<file path="src/rtl/event_injector_if.sv">
// Event source bus: one timestamped event per valid/ready handshake.
interface event_injector_if #(
    parameter int DATA_W  = 64,
    parameter int DELTA_W = 32
);
    logic                     ev_valid;
    logic                     ev_ready;
    logic [DELTA_W-1:0]       ev_delta;
    logic [1:0]               ev_present;
    logic signed [DATA_W-1:0] ev_data_0;
    logic signed [DATA_W-1:0] ev_data_1;

    modport master (
        output ev_valid, ev_delta, ev_present, ev_data_0, ev_data_1,
        input  ev_ready
    );

    modport slave (
        input  ev_valid, ev_delta, ev_present, ev_data_0, ev_data_1,
        output ev_ready
    );
endinterface

</file>
<file path="src/rtl/event_injector.sv">
// event_injector: buffers timestamped events and replays them as one-cycle
// new_input_k strobes on the monitor's input streams, spaced by each event's
// delta measured from the previous emission.
// Optional build macro EVENT_INJECTOR_HOLD_VALUE_EN: input_k keeps the last
// value emitted on stream k instead of returning to 0 between emissions.
module event_injector #(
    parameter int DATA_W  = 64,
    parameter int DELTA_W = 32,
    parameter int DEPTH   = 4
) (
    input  logic                      clk,
    input  logic                      rst,
    input  logic                      en,
    event_injector_if.slave           ev,
    output logic signed [DATA_W-1:0]  input_0,
    output logic                      new_input_0,
    output logic signed [DATA_W-1:0]  input_1,
    output logic                      new_input_1,
    output logic [$clog2(DEPTH):0]    pending,
    output logic                      busy
);
    localparam int AW = $clog2(DEPTH);
    localparam int PW = AW + 1;

    typedef struct packed {
        logic [DELTA_W-1:0] delta;
        logic [1:0]         present;
        logic [DATA_W-1:0]  data_0;
        logic [DATA_W-1:0]  data_1;
    } event_t;

    typedef enum logic [1:0] {IDLE, WAIT, EMIT} state_t;

    state_t             state_q, state_d;
    event_t             mem [DEPTH];
    logic [AW-1:0]      wr_ptr, rd_ptr;
    logic [PW-1:0]      count, count_nxt;
    logic [DELTA_W-1:0] since;
    logic               rdy_q;
    logic [1:0]         new_q;
    logic [DATA_W-1:0]  in0_q, in1_q;

    event_t             head, wr_ev;
    logic               full, head_vld, push, fire, gap_ok;
    logic [DELTA_W:0]   eff_delta, since_p1;

    assign full     = (count == PW'(DEPTH));
    assign head_vld = (count != '0);
    assign head     = mem[rd_ptr];

    // A zero delta behaves like one: the earliest slot is the next cycle.
    assign eff_delta = (head.delta == '0) ? (DELTA_W+1)'(1) : {1'b0, head.delta};
    assign since_p1  = {1'b0, since} + (DELTA_W+1)'(1);
    assign gap_ok    = (since_p1 >= eff_delta);

    // rdy_q keeps ev_ready low until the first edge after reset releases.
    assign ev.ev_ready = en & ~full & rdy_q;
    assign push        = ev.ev_valid & ev.ev_ready;
    assign fire        = en & head_vld & gap_ok;
    assign count_nxt   = count + PW'(push) - PW'(fire);

    assign wr_ev.delta   = ev.ev_delta;
    assign wr_ev.present = ev.ev_present;
    assign wr_ev.data_0  = ev.ev_data_0;
    assign wr_ev.data_1  = ev.ev_data_1;

    // FIFO storage; contents need no reset since count gates every read.
    always_ff @(posedge clk) begin
        if (push) mem[wr_ptr] <= wr_ev;
    end

    // FIFO pointers, occupancy and the post-reset ready qualifier.
    always_ff @(posedge clk) begin
        if (rst) begin
            wr_ptr <= '0;
            rd_ptr <= '0;
            count  <= '0;
            rdy_q  <= 1'b0;
        end else begin
            rdy_q <= 1'b1;
            if (push) wr_ptr <= wr_ptr + AW'(1);
            if (fire) rd_ptr <= rd_ptr + AW'(1);
            count <= count_nxt;
        end
    end

    // Cycles since the last emission, saturating so a long idle never wraps.
    always_ff @(posedge clk) begin
        if (rst)
            since <= '0;
        else if (en) begin
            if (fire)
                since <= '0;
            else if (~&since)
                since <= since + DELTA_W'(1);
        end
    end

    // State register.
    always_ff @(posedge clk) begin
        if (rst) state_q <= IDLE;
        else     state_q <= state_d;
    end

    // Next state: EMIT marks the strobe cycle; it can repeat back to back.
    always_comb begin
        state_d = state_q;
        if (en) begin
            if (fire)
                state_d = EMIT;
            else if (count_nxt != '0)
                state_d = WAIT;
            else
                state_d = IDLE;
        end
    end

    // Registered stream outputs, loaded from the head on the emission edge.
    always_ff @(posedge clk) begin
        if (rst) begin
            new_q <= '0;
            in0_q <= '0;
            in1_q <= '0;
        end else if (fire) begin
            new_q <= head.present;
`ifdef EVENT_INJECTOR_HOLD_VALUE_EN
            if (head.present[0]) in0_q <= head.data_0;
            if (head.present[1]) in1_q <= head.data_1;
`else
            in0_q <= head.present[0] ? head.data_0 : '0;
            in1_q <= head.present[1] ? head.data_1 : '0;
`endif
        end else begin
            new_q <= '0;
`ifndef EVENT_INJECTOR_HOLD_VALUE_EN
            in0_q <= '0;
            in1_q <= '0;
`endif
        end
    end

    assign new_input_0 = new_q[0];
    assign new_input_1 = new_q[1];
    assign input_0     = in0_q;
    assign input_1     = in1_q;
    assign pending     = count;
    assign busy        = (count != '0) | (state_q == EMIT);
endmodule

</file>
<file path="src/flat_wrapper.sv">
// flat-port wrapper written by rule: the top's interface ports become plain ports
module event_injector_flat 
#(
    parameter int DATA_W  = 64,
    parameter int DELTA_W = 32,
    parameter int DEPTH   = 4
)
  (clk, rst, en, input_0, new_input_0, input_1, new_input_1, pending, busy, ev_ev_valid, ev_ev_delta, ev_ev_present, ev_ev_data_0, ev_ev_data_1, ev_ev_ready);
  event_injector_if #(.DATA_W(DATA_W), .DELTA_W(DELTA_W)) ev_i ();
  input  logic clk;
  input  logic rst;
  input  logic en;
  output logic signed [DATA_W-1:0] input_0;
  output logic new_input_0;
  output logic signed [DATA_W-1:0] input_1;
  output logic new_input_1;
  output logic [$clog2(DEPTH):0] pending;
  output logic busy;
  input wire logic [$bits(ev_i.ev_valid)-1:0] ev_ev_valid;
  input wire logic [$bits(ev_i.ev_delta)-1:0] ev_ev_delta;
  input wire logic [$bits(ev_i.ev_present)-1:0] ev_ev_present;
  input wire logic [$bits(ev_i.ev_data_0)-1:0] ev_ev_data_0;
  input wire logic [$bits(ev_i.ev_data_1)-1:0] ev_ev_data_1;
  output wire logic [$bits(ev_i.ev_ready)-1:0] ev_ev_ready;
  assign ev_i.ev_valid = ev_ev_valid;
  assign ev_i.ev_delta = ev_ev_delta;
  assign ev_i.ev_present = ev_ev_present;
  assign ev_i.ev_data_0 = ev_ev_data_0;
  assign ev_i.ev_data_1 = ev_ev_data_1;
  assign ev_ev_ready = ev_i.ev_ready;
  event_injector #(.DATA_W(DATA_W), .DELTA_W(DELTA_W), .DEPTH(DEPTH)) u_core (.clk(clk), .rst(rst), .en(en), .ev(ev_i), .input_0(input_0), .new_input_0(new_input_0), .input_1(input_1), .new_input_1(new_input_1), .pending(pending), .busy(busy));
endmodule
</file>
<file path="config.mk">
export PLATFORM = asap7
export DESIGN_NAME = event_injector_flat
export DESIGN_NICKNAME = d
export VERILOG_FILES = /design/src/rtl/event_injector_if.sv /design/src/rtl/event_injector.sv /design/src/flat_wrapper.sv
export SDC_FILE = /design/constraint.sdc
export NUM_CORES = 1
export LEC_CHECK = 0
export BUFFER_PORTS_ARGS = -buffer_cell BUFx2_ASAP7_75t_R
export CORE_ASPECT_RATIO = 0.75
export CORE_UTILIZATION = 56
export CORNER = BC
export CTS_CLUSTER_DIAMETER = 50
export CTS_CLUSTER_SIZE = 14
export DETAILED_ROUTE_END_ITERATION = 16
export GPL_ROUTABILITY_DRIVEN = 1
export HOLD_SLACK_MARGIN = 5.0
export PLACE_DENSITY = 0.83
export SLEW_MARGIN = 20
export SYNTH_ARGS = -nofsm -noshare
export SYNTH_HDL_FRONTEND = slang
export SYNTH_SLANG_ARGS = --single-unit
</file>
<file path="constraint.sdc">
# times in ps, capacitances in fF
create_clock -name clk -period 590 [get_ports clk]
set_input_delay 59 -clock clk [delete_from_list [all_inputs] [get_ports clk]]
set_output_delay 59 -clock clk [all_outputs]
set_load 1 [all_outputs]
</file>
==> metrics, run 1 <==
Die X-Extent 37.2 um; Ports 301; Syn Area/Cell 0.128 um2; clock slew at reported path FFs 10 ps; Worst Tran Pin Value 289 ps; die height 28.4 um; M3 WL post-DR 4690 um; Starting DRT DRC Count 792; max capacitance violation total 0; Core ar. 921 um2; num rows 97; worst path bufs/invs 1; VDD IR max 4.08 mV; Num CTS Buffers 68; Placer Congestion 0.569; via/cell ratio 7.38; Seq cells post-synth 822; dominant synthesized flop cell DFFHQNx1; status finished, final reports clean; FF/Latch Area 240 um2; vias 34714; endpoints failing setup 0; Area Growth Syn to Fin 11.0%; Layout Utilization 62.7%; class of the worst hold path in -> reg; setup TNS after final layout 0 ps; largest net degree at the start of global routing 139; CP delay by family, top compound AO/OA/AOI/OAI gates; TritonCTS clock tree done; drt first pass iters 4; I/O Buffers 300; first-pass GRT wire length 15800 um; f_max 1880 MHz; asr flop ratio synth 0%; Residual DRC 0; worst setup path category reg -> reg; M4 wire length 1080 um; Hold Violations, Final 0; Power Density 10200 nW/um2; clock latency on the worst-skew pair 80 ps; WL M2 3980 um; root buffer cell BUFx8; CP Data Required Time 653 ps; CP max-delay cell OA211x2; Pleak 366 nW; yosys warns 1; Setup crit start kind flop; crit share post-route 90.1%; Post-Syn Area 521 um2; WP data arrival 595 ps; sequential share of the synthesized area 46.0%; dpl hpwl 6300 um; RSZ-0062 raised after global routing false; Mapped Cells 4053; H-tree depth 3; final WL 10000 um; n_diodes 0; Slew Viols, Final 0; GRT Util Overall 11.2%; overall power 5.92 mW; post-route ant nets 0; Setup Skew 10.7 ps; relative max-transition margin 9.63%; deepest clock path buffer count 3; delay of the slowest cell on the worst path 70 ps; Avg WL per Cell 2.14 um; # resized after CTS 0; CTS Sinks 822; Congestion Overflow GR 0; Net Count, Synth 4220; area occupied by multi-input gates 239 um2; critical path, cell by cell BUFx6f -> OA211x2 -> OR4x1 -> OR5x1 -> OR5x1 -> AO211x2 -> AO31x2 -> AO21x1 -> AO211x2 -> NAND2x1 -> AOI21x1 -> FAx1 -> XNOR2x2 -> XNOR2x2 -> AND3x1 -> OR3x1 -> AOI21x1; CP Max Fanout 96; die area 1060 um2; Nets 4610; share of layout cells above drive strength 1 29.3%; fin crit period 532 ps; Filler cells 4292; Initial Utilization 56.5%; library cells used by synthesis 42; number of global-route vias before repair 31520; Worst Setup End Kind flop
## metrics by stage
| step | worst slack (ps) | instance area (um2) | cells | hold WS [ps] |
|---|---|---|---|---|
| floorplan | 80.6 | 521 | 4053 | 44.1 |
| global placement | 70.9 | 535 | 4365 | 45.6 |
| detailed placement | 64.4 | 535 | 4365 | 45.7 |
| CTS | 60.4 | 577 | 4702 | 5.01 |
| global route | 46.2 | 578 | 4703 | 5.74 |
| finish | 58.2 | 578 | 4703 | 10.2 |
## sequential cells by signal, indices dropped and copies added, names as in the netlist, named ones only
name            flops
u_core.wr_ptr       2
u_core.rd_ptr       2
u_core.input_1     64
u_core.mem        648
u_core.pending      3
u_core.rdy_q        1
u_core.input_0     64
u_core.since       32
u_core.new_q        2
u_core.state_q      2
## Yosys cell counts (15+ instances only)
cell	number	area share, %
OAI21x1	28	0.63
OR2x2	28	0.47
OA211x2	342	7.7
XNOR2x2	25	0.77
NOR2x1	681	11
OR3x1	37	0.62
AND3x1	28	0.47
DFFHQNx1	822	46
BUFx2	273	3.8
AND2x2	18	0.30
INVx1	474	4.0
OR4x1	22	0.43
OA21x2	143	2.8
NAND2x1	337	5.7
AO21x1	677	11
XOR2x2	15	0.46
## where the power goes
group	internal, mW	total, mW	switching, mW
logic	0.687	1.10	0.412
clock network	1.06	1.87	0.813
registers	2.67	2.95	0.275
total	4.42	5.92	1.50
## logic make-up after synthesis
| kind of cell | count (synthesis) | synth area share (%) |
|---|---|---|
| buffers and inverters | 764 | 8.13 |
| AOI/OAI and AO/OA | 1244 | 24.3 |
| DFF | 822 | 46.0 |
| and+or+nand+nor | 1178 | 20.1 |
| xor gates and xnor gates | 40 | 1.23 |
| adders and majority gates | 5 | 0.140 |
## final timing paths
path / startpoint / to / slack, ps / depth (start not counted)
hold / removal: rst / u_core.pending[2] / 10 / 3
setup / recovery: flop / u_core.state_q[0] / 58 / 17
setup reg to reg: flop / u_core.state_q[0] / 58 / 17
hold reg to reg: u_core.rd_ptr[1] / flop / 45 / 2
## layout by cell type (no fill, tap or decap), types with 26 or more instances in the layout
| cell | Yosys | final |
|---|---|---|
| OR3x1 | 37 | 37 |
| INVx1 | 474 | 473 |
| AND3x1 | 28 | 26 |
| BUFx2 | 273 | 561 |
| DFFHQNx1 | 822 | 820 |
| OA211x2 | 342 | 342 |
| AO21x1 | 677 | 677 |
| NAND2x1 | 337 | 337 |
| BUFx16f | 0 | 62 |
| OR2x2 | 28 | 28 |
| NOR2x1 | 681 | 681 |
| BUFx3 | 13 | 42 |
| OA21x2 | 143 | 143 |
| OAI21x1 | 28 | 28 |
## worst min-delay path, cell delays in order
cell and delay (ps):
BUFx2 10, BUFx2 17, NOR2x1 10
## cell type report
type                            instances  area share, %
Timing Repair Buffer                  610           8.11
Multi-Input combinational cell       2467           41.4
Sequential cell                       822           41.5
Tap cell                              243           1.23
Inverter                              474           3.59
Clock inverter                          6          0.391
Clock buffer                           81           3.80
## metal layers
metal	part of all wire [%]	vias up	track usage [%]
M1	-	13991	-
M2	40	18535	27.6
M3	47	1870	22.2
M4	11	318	2.76
M5	3.0	0	2.23
M6	0	0	0
M7	0	-	0
## repair_timing
action                                 4_1_cts  5_1_grt
endpoints found under the hold margin      652        0
hold buffers                               250        0
setup buffers                                0        0
(Power assumes the default switching activity.)
==> inputs of run 2 (changes only) <==
--- a/config.mk
+++ b/config.mk
@@ -6,15 +6,18 @@
 export NUM_CORES = 1
 export LEC_CHECK = 0
 export BUFFER_PORTS_ARGS = -buffer_cell BUFx2_ASAP7_75t_R
+export CELL_PAD_IN_SITES_DETAIL_PLACEMENT = 1
+export CELL_PAD_IN_SITES_GLOBAL_PLACEMENT = 2
 export CORE_ASPECT_RATIO = 0.75
-export CORE_UTILIZATION = 56
+export CORE_UTILIZATION = 40
 export CORNER = BC
 export CTS_CLUSTER_DIAMETER = 50
 export CTS_CLUSTER_SIZE = 14
 export DETAILED_ROUTE_END_ITERATION = 16
 export GPL_ROUTABILITY_DRIVEN = 1
+export GPL_TIMING_DRIVEN = 0
 export HOLD_SLACK_MARGIN = 5.0
-export PLACE_DENSITY = 0.83
+export PLACE_DENSITY = 0.87
 export SLEW_MARGIN = 20
 export SYNTH_ARGS = -nofsm -noshare
 export SYNTH_HDL_FRONTEND = slang
==> run 2 against run 1 <==
  * Non-clock buffer count rose by 308
  * Design area rose by 3.4%
  * Sequential share of layout area fell by 1.4 points
  * Critical path depth rose by 1
==> metrics, run 2 (synthesis results as in run 1) <==
Slew Viols, Final 0 (unchanged); Die X-Extent 43.7 um (+17%); reg2reg end u_core.state_q[0]; Layout Utilization 46.2% (-16 points); num rows 115 (+19%); WL M2 5910 um (+48%); clock slew at reported path FFs 11 ps (about the same); most frequent cells in the layout BUFx2 (901), DFFHQNx1 (822), NOR2x1 (681); deepest clock path buffer count 3 (unchanged); die area 1450 um2 (+37%); Placer Congestion 0.574 (+0.88%); Congestion Overflow GR 0 (unchanged); drt first pass iters 4 (unchanged); switching pwr 1.51 mW (+0.41%); GRT Util Overall 11.3% (+0.069 points); final std cells w/o fill 5044 (+7.3%); CP Max Fanout 10 (-90%); Area Growth Syn to Fin 14.7%; Ports 301 (unchanged); f_max 1780 MHz (-5.6%); relative max-transition margin 63.1% (+53 points); Num CTS Buffers 68 (unchanged); M3 WL post-DR 6710 um (+43%); fin crit period 563 ps (+31.3 ps); endpoints failing setup 0 (unchanged); reg2reg start u_core.since[2]; Clk pwr share 31.0% (-0.6 points); most common cell after layout, fill and taps aside BUFx2; Pint 4.39 mW (-0.55%); first-pass GRT wire length 20300 um (+29%); CTS Hold Buffers Added 322 (+29%); crit share post-route 95.4% (+5.3 points); Power Density 9880 nW/um2 (-3.6%); Initial Utilization 40.3% (-16 points); Starting DRT DRC Count 736 (-7.1%); Avg WL per Cell 2.77 um (+30%); max reg flops 648 (unchanged); Post-CTS Setup Bufs 0 (unchanged); Setup crit end u_core.state_q[0]; Worst Tran Pin Value 118 ps (-171 ps); number of global-route vias before repair 34927 (+11%); root buffer cell BUFx8; FF-to-FF path depth 18 (+1); dpl hpwl 9720 um (+54%); Hold Violations, Final 0 (unchanged); largest net degree at the start of global routing 15 (-89%); status finished, final reports clean; VDD IR max 3.49 mV (-14%); switching share of power 25.5% (+0.18 points); TritonCTS clock tree done; I/O Buffers 299 (-0.33%); post-route ant nets 0 (unchanged); Worst Setup End Kind flop; worst setup path category reg -> reg; Reg2Reg Setup Slack 27 ps (-31 ps); Core ar. 1290 um2 (+40%); Nets 4918 (+6.7%); vias 37961 (+9.4%); Setup crit start kind flop; M4 wire length 863 um (-20%); H-tree depth 3 (unchanged); Setup Skew 9.57 ps (-1.15 ps); via/cell ratio 7.53 (+2.0%); Inst Count DP 4640 (+6.3%); max capacitance violation total 0 (unchanged); CTS Sinks 822 (unchanged); Gate power share 19.0% (+0.4 points); Sequential Power Share 49.9% (about the same); WP data arrival 629 ps (+35 ps); CP Launch Point u_core.since[2]; Placed Instance Area 551 um2 (+3.0%); n_diodes 0 (unchanged); final WL 14000 um (+39%); Design Area, Final 597 um2 (+3.4%); die height 33.2 um (+17%); # resized after CTS 0 (unchanged); Residual DRC 0 (unchanged); class of the worst hold path in -> reg; setup TNS after final layout 0 ps (unchanged); clock latency on the worst-skew pair 82 ps (+2 ps); CP Data Required Time 656 ps (+3 ps); Filler cells 8337 (+94%); share of layout cells above drive strength 1 33.6% (+4.3 points); Pleak 382 nW (+4.2%); RSZ-0062 raised after global routing false; largest reg by FF count u_core.mem
## run 2: critical path, stage by stage (launching register included)
cell      delay [ps]
DFFHQNx1          53
OR5x1             37
BUFx3             20
OR4x1             35
OR3x2             35
OR3x1             38
XNOR2x2           25
AND5x1            32
AND3x1            24
AND5x2            29
AOI211x1          58
NAND2x1           25
AOI21x1           12
FAx1              21
XNOR2x2           26
XNOR2x2           27
AND3x1            13
OR3x1             23
AOI21x1            8
## run 2: worst min path at each step
stage	from	end	slack (ps)	cells after the start
2_1_floorplan	u_core.state_q[0]	u_core.state_q[0]	44	2
3_3_place_gp	u_core.state_q[0]	u_core.state_q[0]	45	2
3_5_place_dp	u_core.state_q[0]	u_core.state_q[0]	46	2
4_1_cts	ev_ev_data_0[23]	u_core.mem[3][87]	5	3
5_1_grt	ev_ev_delta[2]	u_core.mem[1][132]	5	3
6_report	ev_ev_delta[4]	u_core.mem[3][134]	11	3
## run 2: per-layer routing
layer	vias to the layer above	track usage, %	share of wire (%)
M5	2	2.64	3.4
M7	-	0	0
M3	1688	22.9	48
M1	14595	-	-
M6	0	0	0
M2	21285	27.4	42
M4	391	1.96	6.2
## run 2: power groups by stage
stage               Combinational [mW]  Sequential (mW)  Clock, mW
global placement                  1.05             3.00          0
finish                            1.12             2.94       1.83
global route                      1.18             2.96       1.91
floorplan                        0.949             2.98          0
CTS                               1.12             2.95       1.84
detailed placement                1.06             3.00          0
## run 2: final cells by class
| type | instances | area, um2 | share of cell area, % |
|---|---|---|---|
| Tap cell | 288 | 8.40 | 1.41 |
| Clock buffer | 70 | 21.1 | 3.54 |
| Buffer | 290 | 21.6 | 3.61 |
| Sequential cell | 822 | 240 | 40.1 |
| Clock inverter | 5 | 1.18 | 0.198 |
| Multi-Input combinational cell | 2467 | 239 | 40.0 |
| Inverter | 474 | 20.7 | 3.47 |
| Timing Repair Buffer | 628 | 45.8 | 7.67 |
## run 2: through the flow
stage	setup slack (ps)	hold WS, ps	power (mW)
global route	13.3	5.01	6.05
finish	26.9	10.9	5.90
detailed placement	33.5	45.7	4.07
global placement	34.3	45.1	4.05
CTS	31.8	5.08	5.91
floorplan	80.6	44.1	3.93
==> inputs of run 3 (changes only) <==
--- a/config.mk
+++ b/config.mk
@@ -6,10 +6,10 @@
 export NUM_CORES = 1
 export LEC_CHECK = 0
 export BUFFER_PORTS_ARGS = -buffer_cell BUFx2_ASAP7_75t_R
-export CELL_PAD_IN_SITES_DETAIL_PLACEMENT = 1
-export CELL_PAD_IN_SITES_GLOBAL_PLACEMENT = 2
+export CELL_PAD_IN_SITES_DETAIL_PLACEMENT = 0
+export CELL_PAD_IN_SITES_GLOBAL_PLACEMENT = 1
 export CORE_ASPECT_RATIO = 0.75
-export CORE_UTILIZATION = 40
+export CORE_UTILIZATION = 48
 export CORNER = BC
 export CTS_CLUSTER_DIAMETER = 50
 export CTS_CLUSTER_SIZE = 14
==> run 3 against run 2 <==
  * Routed wire length fell by 8.6%
  * Register-to-register slack improved by 3 ps
  * Worst hold slack got worse by 1.2 ps
  * Clock-buffer cell count fell by 1
  * Setup slack improved by 3.0 ps
  * Maximum frequency rose by 0.53%
  * Critical path depth did not move
  * Design area fell by 1.4%
  * Combinational power barely moved
==> metrics, run 3 (synthesis results as in run 1) <==
share of layout cells above drive strength 1 32.2% (-1.4 points); die area 1220 um2 (-16%); Post-CTS Setup Bufs 0 (unchanged); f_max 1790 MHz (+0.53%); most common cell after layout, fill and taps aside DFFHQNx1; H-tree depth 3 (unchanged); drt first pass iters 4 (unchanged); VDD IR max 3.56 mV (+2.0%); die height 30.5 um (-8.2%); clock slew at reported path FFs 12 ps (about the same); Ports 301 (unchanged); num rows 105 (-8.7%); WHS 9.72 ps (-1.18 ps); Worst Tran Pin Value 108 ps (-10.0 ps); Residual DRC 0 (unchanged); crit share post-route 94.9% (-0.51 points); clock latency on the worst-skew pair 79 ps (-3 ps); Filler cells 5624 (-33%); deepest clock path buffer count 3 (unchanged); Hold Violations, Final 0 (unchanged); Die X-Extent 40.0 um (-8.3%); Power Density 9950 nW/um2 (+0.67%); Avg WL per Cell 2.59 um (-6.3%); Area Growth Syn to Fin 13.1%; class of the worst hold path in -> reg; status finished, final reports clean; Pleak 377 nW (-1.2%); root buffer cell BUFx8; max reg flops 648 (unchanged); Setup crit start kind flop; largest net degree at the start of global routing 15 (unchanged); Congestion Overflow GR 0 (unchanged); via/cell ratio 7.59 (+0.88%); post-route ant nets 0 (unchanged); CP Data Required Time 654 ps (-2 ps); # resized after CTS 0 (unchanged); Nets 4820 (-2.0%); WL M2 4950 um (-16%); Setup Skew 9.23 ps (-0.346 ps); most frequent cells in the layout DFFHQNx1 (822), BUFx2 (803), NOR2x1 (681); M3 WL post-DR 6090 um (-9.3%); TritonCTS clock tree done; Slew Viols, Final 0 (unchanged); largest reg by FF count u_core.mem; max capacitance violation total 0 (unchanged); RSZ-0062 raised after global routing false; WP data arrival 625 ps (-5 ps); setup TNS after final layout 0 ps (unchanged); first-pass GRT wire length 18700 um (-8.3%); Initial Utilization 48.4% (+8.0 points); n_diodes 0 (unchanged); Placer Congestion 0.587 (+2.4%); number of global-route vias before repair 33301 (-4.7%); Starting DRT DRC Count 748 (+1.6%); final WL 12800 um (-8.6%); Num CTS Buffers 68 (unchanged); fin crit period 560 ps (-2.99 ps); relative max-transition margin 66.2% (+3.1 points); GRT Util Overall 12.2% (+0.91 points); CTS Sinks 822 (unchanged); worst setup path category reg -> reg; endpoints failing setup 0 (unchanged); CP Max Fanout 10 (unchanged); Worst Setup End Kind flop; M4 wire length 1210 um (+40%); dpl hpwl 8910 um (-8.4%); Core ar. 1080 um2 (-17%); I/O Buffers 299 (unchanged); vias 37360 (-1.6%)
## run 3: cell type report
class,count,area (um2),share of cell area (%)
Multi-Input combinational cell,2467,239,40.5
Timing Repair Buffer,530,38.6,6.56
Inverter,474,20.7,3.52
Tap cell,263,7.67,1.30
Sequential cell,822,240,40.7
Clock inverter,6,1.27,0.215
Buffer,290,21.6,3.66
Clock buffer,69,20.8,3.54
## run 3: path summary, 6_finish.rpt
kind,start,to,slack [ps],depth (start not counted)
worst min-delay path,ev_ev_data_0[47],u_core.mem[1][111],10,3
worst max-delay path,u_core.since[2],u_core.state_q[0],30,18
worst max register to register,u_core.since[2],u_core.state_q[0],30,18
worst min register to register,u_core.state_q[0],u_core.state_q[0],46,2
## run 3: what timing repair did
action	CTS	global route
setup endpoints to repair	0	0
hold buffers	229	2
hold endpoints to repair	652	2
## run 3: layer usage
layer | up-vias | track usage (%) | part of all wire (%)
M1 | 14399 | - | -
M3 | 2230 | 24.8 | 48
M2 | 20342 | 28.9 | 39
M4 | 387 | 2.46 | 9.5
M5 | 2 | 3.04 | 4.0
M7 | - | 0 | 0
M6 | 0 | 0 | 0
## run 3: report_power, final
part           switching (mW)  leakage [nW]  internal, mW
registers               0.271           119          2.67
logic                   0.418           236         0.688
clock network           0.800          21.8          1.01
total                    1.49           377          4.37
## run 3: through the flow
| step | std cells | area, um2 | utilization [%] | worst slack, ps | total power [mW] |
|---|---|---|---|---|---|
| 3_5_place_dp | 4615 | 550 | 51.1 | 35.4 | 4.06 |
| 3_3_place_gp | 4615 | 550 | 51.1 | 36.1 | 4.05 |
| 5_1_grt | 4921 | 589 | 54.7 | 14.4 | 5.99 |
| 2_1_floorplan | 4053 | 521 | - | 80.6 | 3.93 |
| 4_1_cts | 4919 | 589 | 54.7 | 34.5 | 5.86 |
| 6_report | 4921 | 589 | 54.7 | 29.9 | 5.86 |
## run 3: worst max-delay path: stages (launching register included)
cell      delay (ps)
DFFHQNx1          55
OR5x1             38
BUFx3             21
OR4x1             35
OR3x2             35
OR3x1             38
XNOR2x2           26
AND5x1            33
AND3x1            24
AND5x2            29
AOI211x1          54
NAND2x1           25
AOI21x1           12
FAx1              19
XNOR2x2           26
XNOR2x2           26
AND3x1            13
OR3x1             22
AOI21x1            8
